## config.mk

```make
export PLATFORM = asap7
export DESIGN_NAME = act_vec_driver
export DESIGN_NICKNAME = d
export VERILOG_FILES = /design/src/rtl/act_vec_driver.sv
export SDC_FILE = /design/constraint.sdc
export NUM_CORES = 1
export LEC_CHECK = 0
export BUFFER_PORTS_ARGS = -buffer_cell BUFx4_ASAP7_75t_R
export CORE_ASPECT_RATIO = 2
export CORE_MARGIN = 1.2
export CORE_UTILIZATION = 54
export CORNER = TC
export DETAILED_ROUTE_END_ITERATION = 12
export PLACE_DENSITY = 0.81
export SYNTH_ARGS = -nofsm -noshare
export SYNTH_HDL_FRONTEND = slang
export SYNTH_SLANG_ARGS = --single-unit
```

## constraint.sdc

```tcl
# times in ps, capacitances in fF
create_clock -name clk -period 297 [get_ports clk]
set_clock_uncertainty 15 [all_clocks]
set_input_delay 14.85 -clock clk [delete_from_list [all_inputs] [get_ports clk]]
set_output_delay 14.85 -clock clk [all_outputs]
set_load 2 [all_outputs]
```

## src/rtl/act_vec_driver.sv

```systemverilog
// Streams VEC_LEN FP32 words from a source buffer through a start/done
// activation unit and writes each result to a destination buffer.
module act_vec_driver #(
  parameter int VEC_LEN = 16,
  parameter int AW      = 8,
  parameter int TIMEOUT = 15
) (
  input  logic          clk,
  input  logic          rst,
  input  logic          i_vec_start,
  output logic          o_vec_busy,
  output logic          o_vec_done,
  output logic [AW-1:0] o_in_rd_addr,
  input  logic [31:0]   i_in_rd_data,
  output logic          o_act_start,
  output logic [31:0]   o_act_in_fp,
  input  logic          i_act_done,
  input  logic [31:0]   i_act_out_fp,
  output logic          o_out_wr_en,
  output logic [AW-1:0] o_out_wr_addr,
  output logic [31:0]   o_out_wr_data,
  output logic          o_err_timeout
);

  localparam logic [AW-1:0] LAST_IDX = AW'(VEC_LEN - 1);
  localparam logic [7:0]    TO_LAST  = 8'(TIMEOUT - 1);
  localparam logic [31:0]   QNAN     = 32'h7FC0_0000;

  typedef enum logic [2:0] {
    S_IDLE    = 3'd0,
    S_FETCH   = 3'd1,
    S_LOAD    = 3'd2,
    S_REQ     = 3'd3,
    S_RELEASE = 3'd4,
    S_WRITE   = 3'd5,
    S_FINISH  = 3'd6
  } state_t;

  state_t        r_state;
  logic [AW-1:0] r_idx;
  logic [7:0]    r_cnt;
  logic [31:0]   r_result;
  logic [31:0]   r_act_in_fp;
  logic          r_act_start;
  logic          r_wr_en;
  logic [AW-1:0] r_wr_addr;
  logic [31:0]   r_wr_data;
  logic          r_vec_done;
  logic          r_vec_busy;
  logic          r_err_timeout;

  // Sequencer: outputs are registered alongside the state they belong to.
  always_ff @(posedge clk) begin
    if (rst) begin
      r_state       <= S_IDLE;
      r_idx         <= '0;
      r_cnt         <= 8'd0;
      r_result      <= 32'd0;
      r_act_in_fp   <= 32'd0;
      r_act_start   <= 1'b0;
      r_wr_en       <= 1'b0;
      r_wr_addr     <= '0;
      r_wr_data     <= 32'd0;
      r_vec_done    <= 1'b0;
      r_vec_busy    <= 1'b0;
      r_err_timeout <= 1'b0;
    end else begin
      r_wr_en    <= 1'b0;
      r_vec_done <= 1'b0;
      case (r_state)
        S_IDLE: begin
          if (i_vec_start) begin
            r_state       <= S_FETCH;
            r_idx         <= '0;
            r_err_timeout <= 1'b0;
            r_vec_busy    <= 1'b1;
          end
        end
        S_FETCH: r_state <= S_LOAD;
        S_LOAD: begin
          r_act_in_fp <= i_in_rd_data;
          r_cnt       <= 8'd0;
          r_act_start <= 1'b1;
          r_state     <= S_REQ;
        end
        // A done seen on the last allowed cycle still wins over the timeout.
        S_REQ: begin
          if (i_act_done) begin
            r_result    <= i_act_out_fp;
            r_act_start <= 1'b0;
            r_state     <= S_RELEASE;
          end else if (r_cnt == TO_LAST) begin
            r_result      <= QNAN;
            r_err_timeout <= 1'b1;
            r_act_start   <= 1'b0;
            r_state       <= S_RELEASE;
          end else begin
            r_cnt <= r_cnt + 8'd1;
          end
        end
        S_RELEASE: begin
          if (!i_act_done) begin
            r_wr_en   <= 1'b1;
            r_wr_addr <= r_idx;
            r_wr_data <= r_result;
            r_state   <= S_WRITE;
          end
        end
        S_WRITE: begin
          if (r_idx == LAST_IDX) begin
            r_vec_done <= 1'b1;
            r_state    <= S_FINISH;
          end else begin
            r_idx   <= r_idx + {{(AW-1){1'b0}}, 1'b1};
            r_state <= S_FETCH;
          end
        end
        S_FINISH: begin
          r_vec_busy <= 1'b0;
          r_state    <= S_IDLE;
        end
        default: begin
          r_act_start <= 1'b0;
          r_vec_busy  <= 1'b0;
          r_state     <= S_IDLE;
        end
      endcase
    end
  end

  assign o_vec_busy    = r_vec_busy;
  assign o_vec_done    = r_vec_done;
  assign o_in_rd_addr  = r_idx;
  assign o_act_start   = r_act_start;
  assign o_act_in_fp   = r_act_in_fp;
  assign o_out_wr_en   = r_wr_en;
  assign o_out_wr_addr = r_wr_addr;
  assign o_out_wr_data = r_wr_data;
  assign o_err_timeout = r_err_timeout;

endmodule

```

== Yosys cells after proc, flatten, opt, wreduce, memory -nomap -nowiden ==
Cells that the tools add are included.

* Multiplexer cells: 25
* Reduce and logical (&&, ||, !) cells: 17
* Multipliers: 0
* Bitwise logic cells: 5
* Order comparisons: 0
* Divide/modulo/power cells: 0
* Add/sub/neg operators: 2
* Shift-type cells: 0
* Eq/ne operators: 15

{| class="wikitable"
|+ Operators with widths
! kind !! count
|-
| 2-to-1 mux 32 bit || 2
|-
| 2-to-1 mux 8 bit || 4
|-
| one-hot mux 8 bit (2 select lines) || 2
|-
| one-hot mux 3 bit (6 select lines) || 1
|-
| adder 8 x 1 -> 8 bit, second input constant || 2
|-
| == test 8 x 4 -> 1 bit, second input constant || 2
|-
| 2-to-1 mux 3 bit || 5
|-
| inequality test 2 bit, second input constant || 6
|-
| OR reduction 5 bit || 2
|-
| == test 3 bit, second input constant || 3
|-
| AND reduction 3 bit || 3
|-
| 2-to-1 mux 1 bit || 8
|-
| AND reduction 2 bit || 4
|-
| nonzero test 2 bit || 4
|-
| == test 3 x 2 -> 1 bit, second input constant || 2
|-
| NOT 1 bit || 5
|-
| one-hot mux 1 bit (2 select lines) || 2
|-
| AND reduction 4 bit || 1
|-
| OR reduction 2 bit || 2
|-
| == test 3 x 1 -> 1 bit, second input constant || 1
|-
| zero test 3 bit || 1
|-
| inequality test 3 bit, second input constant || 1
|-
| one-hot mux 1 bit (3 select lines) || 1
|}

* Register bits after elaboration: 128
* Memories kept: 0
* Bits in writable memories: 0
* Memory bits (read-only): 0
* Latch bits: 0
* Output and inout port bits: 85

== Logic depth before layout (Yosys ltp) ==
Gate-level depths: netlist (run 1).

* Word-level depth: 4
* Gate-level depth with buffers: 8
* Depth with buffers taken out: 5

== Worst setup path after synthesis (run 1) ==
OpenSTA, ideal clock, no wires.

* Path kind: reg2reg
* Start point: reg r_cnt[2]
* End point: reg r_cnt[6]
* Slack: 31.9 ps
* Arrival time: 229.8 ps
* Library setup time: 20.3 ps
* Path buffers: 0
* Cell stages (with the launch flop): 6
* Clock period less this slack: 265.1 ps
* Data required time: 261.7 ps
* Cell sequence: DFFHQNx1 > OR5x1 > OR2x2 > OR4x1 > NOR2x1 > AO221x2

* Word-level cells in the longest chain between the ends: 4
* Elaborated cells on any way between the ends: 7

{| class="wikitable"
|+ Ends and longest elaborated chain
! element !! RTL line !! source
|-
| start: declaration || 41 || <nowiki>logic [7:0] r_cnt;</nowiki>
|-
| start signal: assignment || 98 || <nowiki>r_cnt <= r_cnt + 8'd1;</nowiki>
|-
| adder 8 x 1 -> 8 bit || 98 ||
|-
| 2-to-1 mux 8 bit || 92 || <nowiki>end else if (r_cnt == TO_LAST) begin</nowiki>
|-
| 2-to-1 mux 8 bit || 88 || <nowiki>if (i_act_done) begin</nowiki>
|-
| one-hot mux 8 bit (2 select lines) || 70 || <nowiki>case (r_state)</nowiki>
|}

Parallel ways exist; a longest one is shown, timed or not. The select of a mux whose other input is x is not followed.
A chain may end at the register's enable or synchronous reset.

== Worst setup path after layout (run 1) ==
* Start point: reg r_state[1]
* End point: reg r_act_in_fp[12] (netlist: o_act_in_fp[12])

* Word-level cells in the longest chain between the ends: 1

{| class="wikitable"
|+ Ends and longest elaborated chain
! element !! RTL line !! source
|-
| start: declaration || 39 || <nowiki>state_t r_state;</nowiki>
|-
| start signal: assignment || 55 || <nowiki>r_state <= S_IDLE;</nowiki>
|-
| start signal: assignment || 73 || <nowiki>r_state <= S_FETCH;</nowiki>
|-
| start signal: assignment || 79 || <nowiki>S_FETCH: r_state <= S_LOAD;</nowiki>
|-
| == test 3 x 2 -> 1 bit || 70 ||
|-
| end signal: assignment || 81 || <nowiki>r_act_in_fp <= i_in_rd_data;</nowiki>
|-
| end: declaration || 43 || <nowiki>logic [31:0] r_act_in_fp;</nowiki>
|}

Every way passes these cells.

==> impl_metrics.tcl, run 1 <==
set metrics [dict create \
    wl_m3_mm 1.165 \
    cts_tree "built" \
    ys_async_sr_fraction 0 \
    yosys_warnings 1 \
    syn_area_per_cell_um2 0.1285 \
    rows 62 \
    worst_pin_slew_ps 105.0 \
    layout.cells.non_filler 1092 \
    grt_pass1_wl_mm 3.192 \
    synth_cells 610 \
    drtIter0Drc 207 \
    cpPeakStageDelay_ps 76 \
    synth-main-ff-cell "DFFHQNx1" \
    ff2ff_path_depth 5 \
    worst_path_max_delay_cell "DFFHQNx1" \
    ys_types 27 \
    synth_comb_area_leader "compound AO/OA/AOI/OAI gates" \
    critPathRequiredTime_ps 352 \
    grt_usage 0.1150 \
    via_count 6839 \
    r2r_setup_slack_ps -0.8 \
    finalSetupViolations 1 \
    violations "negative setup slack" \
    clk_latency_ps 83 \
    final_max_slew_viol_count 0 \
    die_h_um 19.44 \
    place.gp.congestion 0.5547 \
    ys_seq_area_frac 0.4763 \
    area_growth_pct 49.66 \
    ys_ff_latch 128 \
    synthTopCellsByArea "DFFHQNx1 (48%), OA211x2 (12%), NAND2x1 (8.7%), INVx1 (7.5%), AND2x2 (3.9%)" \
    port_buffers 152 \
    drive_gt1_frac 0.5568 \
    synth_compound_area_frac 0.2123 \
    routedWlPerCell_um 1.886 \
    die-area_um2 212.2 \
    remaining_drc_errors 0 \
    die_w_um 10.92 \
    gr-total-overflow 0 \
    fmax_ghz 3.357 \
    synthAdderAreaFrac 0 \
    syn_nets 678 \
    wl_m4_um 163 \
    routed_wl_mm 2.059 \
    min_period_ps 297.8 \
    clk_path_buf_depth 2 \
    cts.sinks 128 \
    cts-buffers-inserted 17 \
    clk_pin_slew_ps 17 \
    post-synth-top-area-cell "DFFHQNx1" \
    ant_nets 0 \
    max-cap-violations 0 \
    final.setup.worst_slack_ps -0.8466 \
    htreeDepth 4 \
    hp-class "primary input to flop" \
    ir_worst_vdd_v 0.005096 \
    netlist_area_um2 78.37 \
    slew_headroom 0.6719 \
    p_per_area_nw_per_um2 11870 \
    num-nets-final 1023 \
    cp_cell_sequence "OR3x1, BUFx12, NAND2x1, OA211x2, BUFx2" \
    finalHoldViolCount 0 \
    cp-end-kind "flop" \
    clockRootBuffer "BUFx4" \
    ios 153 \
    whs_ps 5.713 \
    synthXorXnorAreaFrac 0.008372 \
    startpoint "r_state[1]" \
    initial_core_util 0.5557 \
    nFillCells 519 \
    critPathKind "flop to flop" \
    diodes 0 \
    wl_m2_um 600 \
    fin_crit_sh 1.003 \
    hold_depth 5 \
    final_util 0.8317 \
    synth_top_cell_area_share 0.4763 \
    firstDrtPassIters 4 \
    r2r_end "o_act_in_fp[12]" \
    place_hpwl_mm 1.265 \
    grt_max_degree 66 \
    crit_arrival_ps 353 \
    min_from "i_in_rd_data[21]" \
    outcome "complete, but fails checks" \
    timing.rr.start "r_state[1]" \
    worst_setup_path_start_kind "flop" \
    place_inst 858 \
    post_drt_via_cell_ratio 6.263 \
    leakagePower_nw 127.3 \
    whs_endpoint "o_act_in_fp[21]" \
    synthSimpleGateAreaFrac 0.1780 \
    grt_pass1_vias 6705 \
    path_max_fanout 65 \
    core_area_um2 141.0 \
]
-- report_power, final --
group	total (mW)	leakage, nW	internal, mW	switching (mW)
Sequential	0.552	28.1	0.540	0.0121
Combinational	0.187	89.7	0.110	0.0775
Clock	0.653	9.54	0.399	0.253
Total	1.39	127	1.05	0.343
-- registers in the layout, indices dropped and copies added (netlist names) --
register       flops
o_in_rd_addr       8
r_state            3
o_err_timeout      1
r_cnt              8
o_vec_done         1
o_out_wr_addr      8
o_vec_busy         1
o_act_start        1
o_act_in_fp       32
o_out_wr_en        1
r_result          32
o_out_wr_data     32
-- layout make-up --
class | instances | area [um^2] | area share
clock buffer | 22 | 5.234 | 0.04463
clock inverter | 10 | 1.793 | 0.01529
inverter | 135 | 5.949 | 0.05072
multi-input combinational | 302 | 31.24 | 0.2664
sequential | 128 | 37.32 | 0.3182
tap | 124 | 3.616 | 0.03083
timing repair buffer | 371 | 32.12 | 0.2739
-- timing repair --
item | in CTS | in global routing
hold buffers | 180 | 21
endpoints found under the hold margin | 81 | 20
gates resized for setup | 0 | 1
setup buffers | 0 | 1
endpoints found under the setup margin | 0 | 1
-- logic make-up (layout without fill, tap and decap cells) --
logic type / after synthesis / in the layout
AO/OA/AOI/OAI: 143 / 143
XOR/XNOR: 4 / 4
buffers and inverters: 180 / 538
flip-flops: 128 / 128
AND/OR/NAND/NOR: 155 / 155
-- synth_stat cells (2+ instances only) --
library cell,n
DFFHQNx1,128
AO221x1,9
NAND2x1,78
OR2x2,6
BUFx2,33
OA21x2,6
OR5x1,2
AO32x1,25
AO21x1,9
NOR2x1,9
AND3x1,8
OA211x2,81
OR4x1,6
XNOR2x2,3
OAI21x1,8
AOI21x1,4
AND2x2,35
BUFx3,5
BUFx6f,7
INVx1,134
OR3x1,8
-- how the worst max path moves through the flow --
| stage | end | slack (ps) | depth (start not counted) |
|---|---|---|---|
| after floorplan | r_cnt[6] | 32 | 5 |
| after global placement | o_out_wr_data[27] | 26 | 5 |
| after detailed placement | o_out_wr_data[29] | 18 | 5 |
| after CTS | r_result[6] | 14 | 7 |
| after global routing | r_result[7] | -0.03 | 7 |
| final | o_act_in_fp[12] | -0.8 | 5 |
-- per-layer routing --
metal	GRT usage	share of wire
M5	0.04956	0.063
M6	0	0
M2	0.1898	0.29
M4	0.03673	0.079
M3	0.2753	0.57
M7	0	0
-- critical path, delay by kind of cell, from the launching register on --
kind | cells | cell delay, ps
AND/OR/NAND/NOR | 2 | 78
flip-flops | 1 | 76
buffers and inverters | 2 | 61
AO/OA/AOI/OAI | 1 | 33
-- placed cells by master, fill, tap and decap left out, types with 8 or more instances in the layout --
| cell type | netlist | layout |
|---|---|---|
| BUFx3 | 5 | 13 |
| BUFx10 | 0 | 16 |
| NAND2x1 | 78 | 78 |
| AND3x1 | 8 | 8 |
| BUFx2 | 33 | 201 |
| INVx1 | 134 | 133 |
| AO221x1 | 9 | 9 |
| DFFHQNx1 | 128 | 128 |
| BUFx4 | 0 | 153 |
| AO32x1 | 25 | 25 |
| AO21x1 | 9 | 9 |
| OAI21x1 | 8 | 8 |
| NOR2x1 | 9 | 9 |
| OA211x2 | 81 | 81 |
| AND2x2 | 35 | 35 |
| OR3x1 | 8 | 8 |
-- through the flow --
step / setup TNS [ps] / cell area [um^2] / setup slack (ps) / power [mW]
floorplan: 0 / 78.37 / 31.93 / 0.6514
global placement: 0 / 95.48 / 25.72 / 0.7019
detailed placement: 0 / 95.48 / 18.44 / 0.7039
CTS: 0 / 115.6 / 13.68 / 1.381
global route: -0.03078 / 117.3 / -0.03078 / 1.417
finish: -0.8466 / 117.3 / -0.8466 / 1.392
No activity file was read; power rests on OpenSTA's default activity.
==> run 2: changes to the inputs <==
Settings changed: SETUP_SLACK_MARGIN set to 40.0.
==> impl_metrics.tcl, run 2 (synthesis gave the netlist of run 1 again) <==
set metrics [dict create \
    startpoint "r_cnt[3]" \
    finalHoldViolCount 0 \
    initial_core_util 0.5557 \
    ios 153 \
    setup-tns-final_ps 0 \
    grt_max_degree 49 \
    routed_wl_mm 2.315 \
    core_area_um2 141.0 \
    htreeDepth 4 \
    grt_usage 0.1217 \
    drtIter0Drc 158 \
    place.gp.congestion 0.5465 \
    swShare 0.2505 \
    cts.sinks 128 \
    die-area_um2 212.2 \
    hp-class "primary input to flop" \
    layout_commonest_cell "BUFx2" \
    via_count 7207 \
    area_growth_pct 51.63 \
    internal-power_uw 996.6 \
    mostFrequentLayoutCells "BUFx2 (192), BUFx4 (154), INVx1 (133)" \
    diodes 0 \
    whs_ps 1.966 \
    nFillCells 501 \
    final_max_slew_viol_count 0 \
    critPathKind "flop to flop" \
    seqPwrFrac 0.415 \
    remaining_drc_errors 0 \
    min_period_ps 268.5 \
    critPathRequiredTime_ps 349 \
    r2r_setup_slack_ps 29 \
    routedWlPerCell_um 2.087 \
    cp-end-kind "flop" \
    fin_crit_sh 0.9039 \
    cts-buffers-inserted 17 \
    crit_arrival_ps 321 \
    rsz0062_at_grt "true" \
    die_w_um 10.92 \
    place_hpwl_mm 1.236 \
    ir_worst_vdd_v 0.004615 \
    clockRootBuffer "BUFx4" \
    post_drt_via_cell_ratio 6.499 \
    firstDrtPassIters 4 \
    outcome "finished clean" \
    p_clk_frac 0.438 \
    timing.rr.start "r_cnt[3]" \
    leakagePower_nw 130.6 \
    fmax_ghz 3.725 \
    p_per_area_nw_per_um2 11190 \
    rows 62 \
    slew_headroom 0.6717 \
    power_switching_uw 333.2 \
    combPwrFrac 0.147 \
    grt_pass1_vias 6980 \
    finalSetupViolations 0 \
    min_from "i_act_out_fp[2]" \
    clk_latency_ps 83 \
    path_max_fanout 3 \
    clk_path_buf_depth 2 \
    drive_gt1_frac 0.5706 \
    ant_nets 0 \
    grt_pass1_wl_mm 3.368 \
    cts_tree "built" \
    die_h_um 19.44 \
    num-nets-final 1040 \
    port_buffers 152 \
    worst_pin_slew_ps 105.1 \
    max-cap-violations 0 \
    clk_pin_slew_ps 16 \
    worst_setup_path_start_kind "flop" \
    gr-total-overflow 0 \
]
run 2: cell types whose count changed in the layout (fill, tap and decap cells not counted), sizes merged:
cell     delta
OA21        +1
INV         +3
CKINVDC     -2
BUF        +15
run 2: timing repair:
item / CTS / global route
pin swaps: 3 / 5
gates resized for setup: 9 / 19
hold buffers: 181 / 11
hold endpoints to repair: 81 / 11
endpoints found under the setup margin: 107 / 97
setup buffers: 10 / 11
gates cloned: 2 / 4
run 2: power by group through the flow:
stage / combinational (mW) / sequential (mW) / clock [mW]
after CTS: 0.181 / 0.552 / 0.580
after detailed placement: 0.138 / 0.568 / 0
after floorplan: 0.0853 / 0.566 / 0
final: 0.195 / 0.552 / 0.582
after global placement: 0.136 / 0.567 / 0
after global routing: 0.201 / 0.552 / 0.598
run 2: path summary, 6_finish.rpt:
path                       to  cells past startpoint
setup reg to reg     r_cnt[6]                      6
hold / removal    r_result[2]                      5
hold reg to reg   o_act_start                      2
setup / recovery     r_cnt[6]                      6
run 2: worst max-delay path: stages, from the launching register on:
cell,delay [ps]
DFFHQNx1,64
BUFx3,28
OR5x1,42
OR2x2,30
OR4x1,38
NOR2x1,11
AO221x2,22
run 2: per-stage QoR:
step / util / cells / setup slack, ps / power (mW) / area [um^2]
floorplan: - / 610 / 31.93 / 0.6515 / 78.40
global placement: 0.6775 / 858 / 32.82 / 0.7029 / 95.54
detailed placement: 0.6775 / 858 / 29.13 / 0.7051 / 95.54
CTS: 0.8218 / 1083 / 36.20 / 1.313 / 115.9
global route: 0.8426 / 1109 / 26.24 / 1.352 / 118.8
finish: 0.8426 / 1109 / 28.54 / 1.330 / 118.8
run 2: final cells by class:
| type | count | area (um^2) | area share |
|---|---|---|---|
| Inverter | 135 | 5.949 | 0.05006 |
| Tap cell | 124 | 3.616 | 0.03043 |
| Clock buffer | 21 | 4.564 | 0.03840 |
| Timing Repair Buffer | 387 | 34.31 | 0.2887 |
| Sequential cell | 128 | 37.32 | 0.3141 |
| Clock inverter | 11 | 1.298 | 0.01092 |
| Multi-Input combinational cell | 303 | 31.77 | 0.2674 |
run 2: metal layers:
layer	routed length, um	up-vias	share of wire	global-route usage
M3	1319	517	0.57	0.2940
M5	135	0	0.058	0.05050
M4	184	144	0.079	0.03579
M6	0	0	0	0
M1	-	2720	-	-
M7	0	-	0	0
M2	676	3826	0.29	0.2022
==> run 3: changes to the inputs <==
Settings changed: PLACE_DENSITY 0.81 to 0.83, RECOVER_POWER set to 100.
==> impl_metrics.tcl, run 3 (synthesis gave the netlist of run 1 again) <==
set metrics [dict create \
    initial_core_util 0.5557 \
    hold_depth 5 \
    routed_wl_mm 2.253 \
    port_buffers 152 \
    cts-buffers-inserted 17 \
    critPathKind "flop to flop" \
    r2r_setup_slack_ps 20 \
    remaining_drc_errors 0 \
    seqPwrFrac 0.424 \
    place_area_um2 95.60 \
    path_max_fanout 12 \
    num-nets-final 1038 \
    htreeDepth 4 \
    place_hpwl_mm 1.275 \
    clockRootBuffer "BUFx4" \
    finalSetupViolations 0 \
    power_switching_uw 295.4 \
    worst_path_max_delay_cell "DFFHQNx1" \
    crit_buf_inv 1 \
    clk_latency_ps 84 \
    layout_commonest_cell "BUFx2" \
    grt_max_degree 47 \
    path_depth 5 \
    rsz0062_at_grt "true" \
    setup-tns-final_ps 0 \
    rows 62 \
    die-area_um2 212.2 \
    worst_setup_path_start_kind "flop" \
    max-cap-violations 0 \
    leakagePower_nw 128.0 \
    startpoint "r_state[1]" \
    ir_worst_vdd_v 0.005455 \
    cts_tree "built" \
    ant_nets 0 \
    mostFrequentLayoutCells "BUFx2 (213), BUFx4 (153), INVx1 (132)" \
    critPathRequiredTime_ps 350 \
    crit_family "compound AO/OA/AOI/OAI gates" \
    p_per_area_nw_per_um2 11130 \
    hp-class "primary input to flop" \
    cts.sinks 128 \
    die_h_um 19.44 \
    ff2ff_path_depth 5 \
    fin_area_um2 117.4 \
    ios 153 \
    post_drt_via_cell_ratio 6.384 \
    finalHoldViolCount 0 \
    cpPeakStageDelay_ps 59 \
    drtIter0Drc 204 \
    routedWlPerCell_um 2.039 \
    core_area_um2 141.0 \
    worst_pin_slew_ps 91.64 \
    via_count 7054 \
    area_growth_pct 49.80 \
    fin_crit_sh 0.9316 \
    min_from "i_act_out_fp[5]" \
    gr-total-overflow 0 \
    clk_pin_slew_ps 15 \
    place.gp.congestion 0.5440 \
    clk_path_buf_depth 2 \
    grt_pass1_vias 6705 \
    diodes 0 \
    whs_ps 2.634 \
    combPwrFrac 0.146 \
    grt_pass1_wl_mm 3.353 \
    drive_gt1_frac 0.5647 \
    firstDrtPassIters 4 \
    final_max_slew_viol_count 0 \
    swShare 0.2260 \
    die_w_um 10.92 \
    internal-power_mw 1.011 \
    timing.rr.start "r_state[1]" \
    cp-end-kind "flop" \
    outcome "finished clean" \
    fmax_ghz 3.614 \
    crit_arrival_ps 330 \
    p_clk_frac 0.430 \
    min_period_ps 276.7 \
    cp_cell_sequence "BUFx2, OR3x1, OA21x2, OAI21x1, OA211x2" \
    slew_headroom 0.7136 \
    grt_usage 0.1234 \
]
-- run 3: cell types whose count changed in the layout (fill, tap and decap cells not counted), sizes merged --
cell / before / now
BUF: 408 / 415
OA21: 7 / 6
CKINVDC: 1 / 0
INV: 145 / 136
-- run 3: stage by stage --
step / std cells / util / setup WS [ps] / total power [mW]
2_1_floorplan: 610 / - / 31.93 / 0.6515
3_3_place_gp: 860 / 0.6779 / 16.32 / 0.7020
3_5_place_dp: 860 / 0.6779 / 10.45 / 0.7042
4_1_cts: 1084 / 0.8207 / 34.10 / 1.292
5_1_grt: 1105 / 0.8325 / 15.90 / 1.329
6_report: 1105 / 0.8325 / 20.30 / 1.307
-- run 3: routing by layer --
| metal | vias to the layer above | global-route usage | wire [um] |
|---|---|---|---|
| M6 | 6 | 0 | 1 |
| M1 | 2712 | - | - |
| M2 | 3689 | 0.2069 | 648 |
| M4 | 130 | 0.04101 | 180 |
| M3 | 511 | 0.2938 | 1289 |
| M7 | - | 0 | 6 |
| M5 | 6 | 0.05012 | 126 |
-- run 3: path summary, 6_finish.rpt --
kind                       to
setup reg to reg     r_cnt[3]
hold reg to reg   o_act_start
setup / recovery     r_cnt[3]
hold / removal    r_result[5]
-- run 3: area by class of cell --
class	count	area, um^2
flip-flops and latches	128	37.32
repair buffers	386	33.91
multi-input cells	302	31.20
fillers	500	23.62
inverters	135	5.963
clock buffers	29	5.307
well taps	124	3.616
clock inverters	1	0.07290
-- run 3: repair_timing --
item / CTS / global route
hold buffers: 181 / 12
hold endpoints to repair: 81 / 16
setup buffers: 10 / 7
pin swaps: 5 / 4
resized for setup: 16 / 15
endpoints found under the setup margin: 108 / 107
cloned: 3 / 2
-- run 3: power by group through the flow --
stage	sequential, mW	clock (mW)	combinational, mW
after floorplan	0.566	0	0.0853
after global placement	0.568	0	0.134
after detailed placement	0.568	0	0.137
after CTS	0.553	0.558	0.181
after global routing	0.554	0.579	0.197
final	0.554	0.563	0.191
-- run 3: worst min-delay path: stages --
cell	delay [ps]
BUFx2	15
BUFx4	24
BUFx2	19
AO32x1	22
AND2x2	18
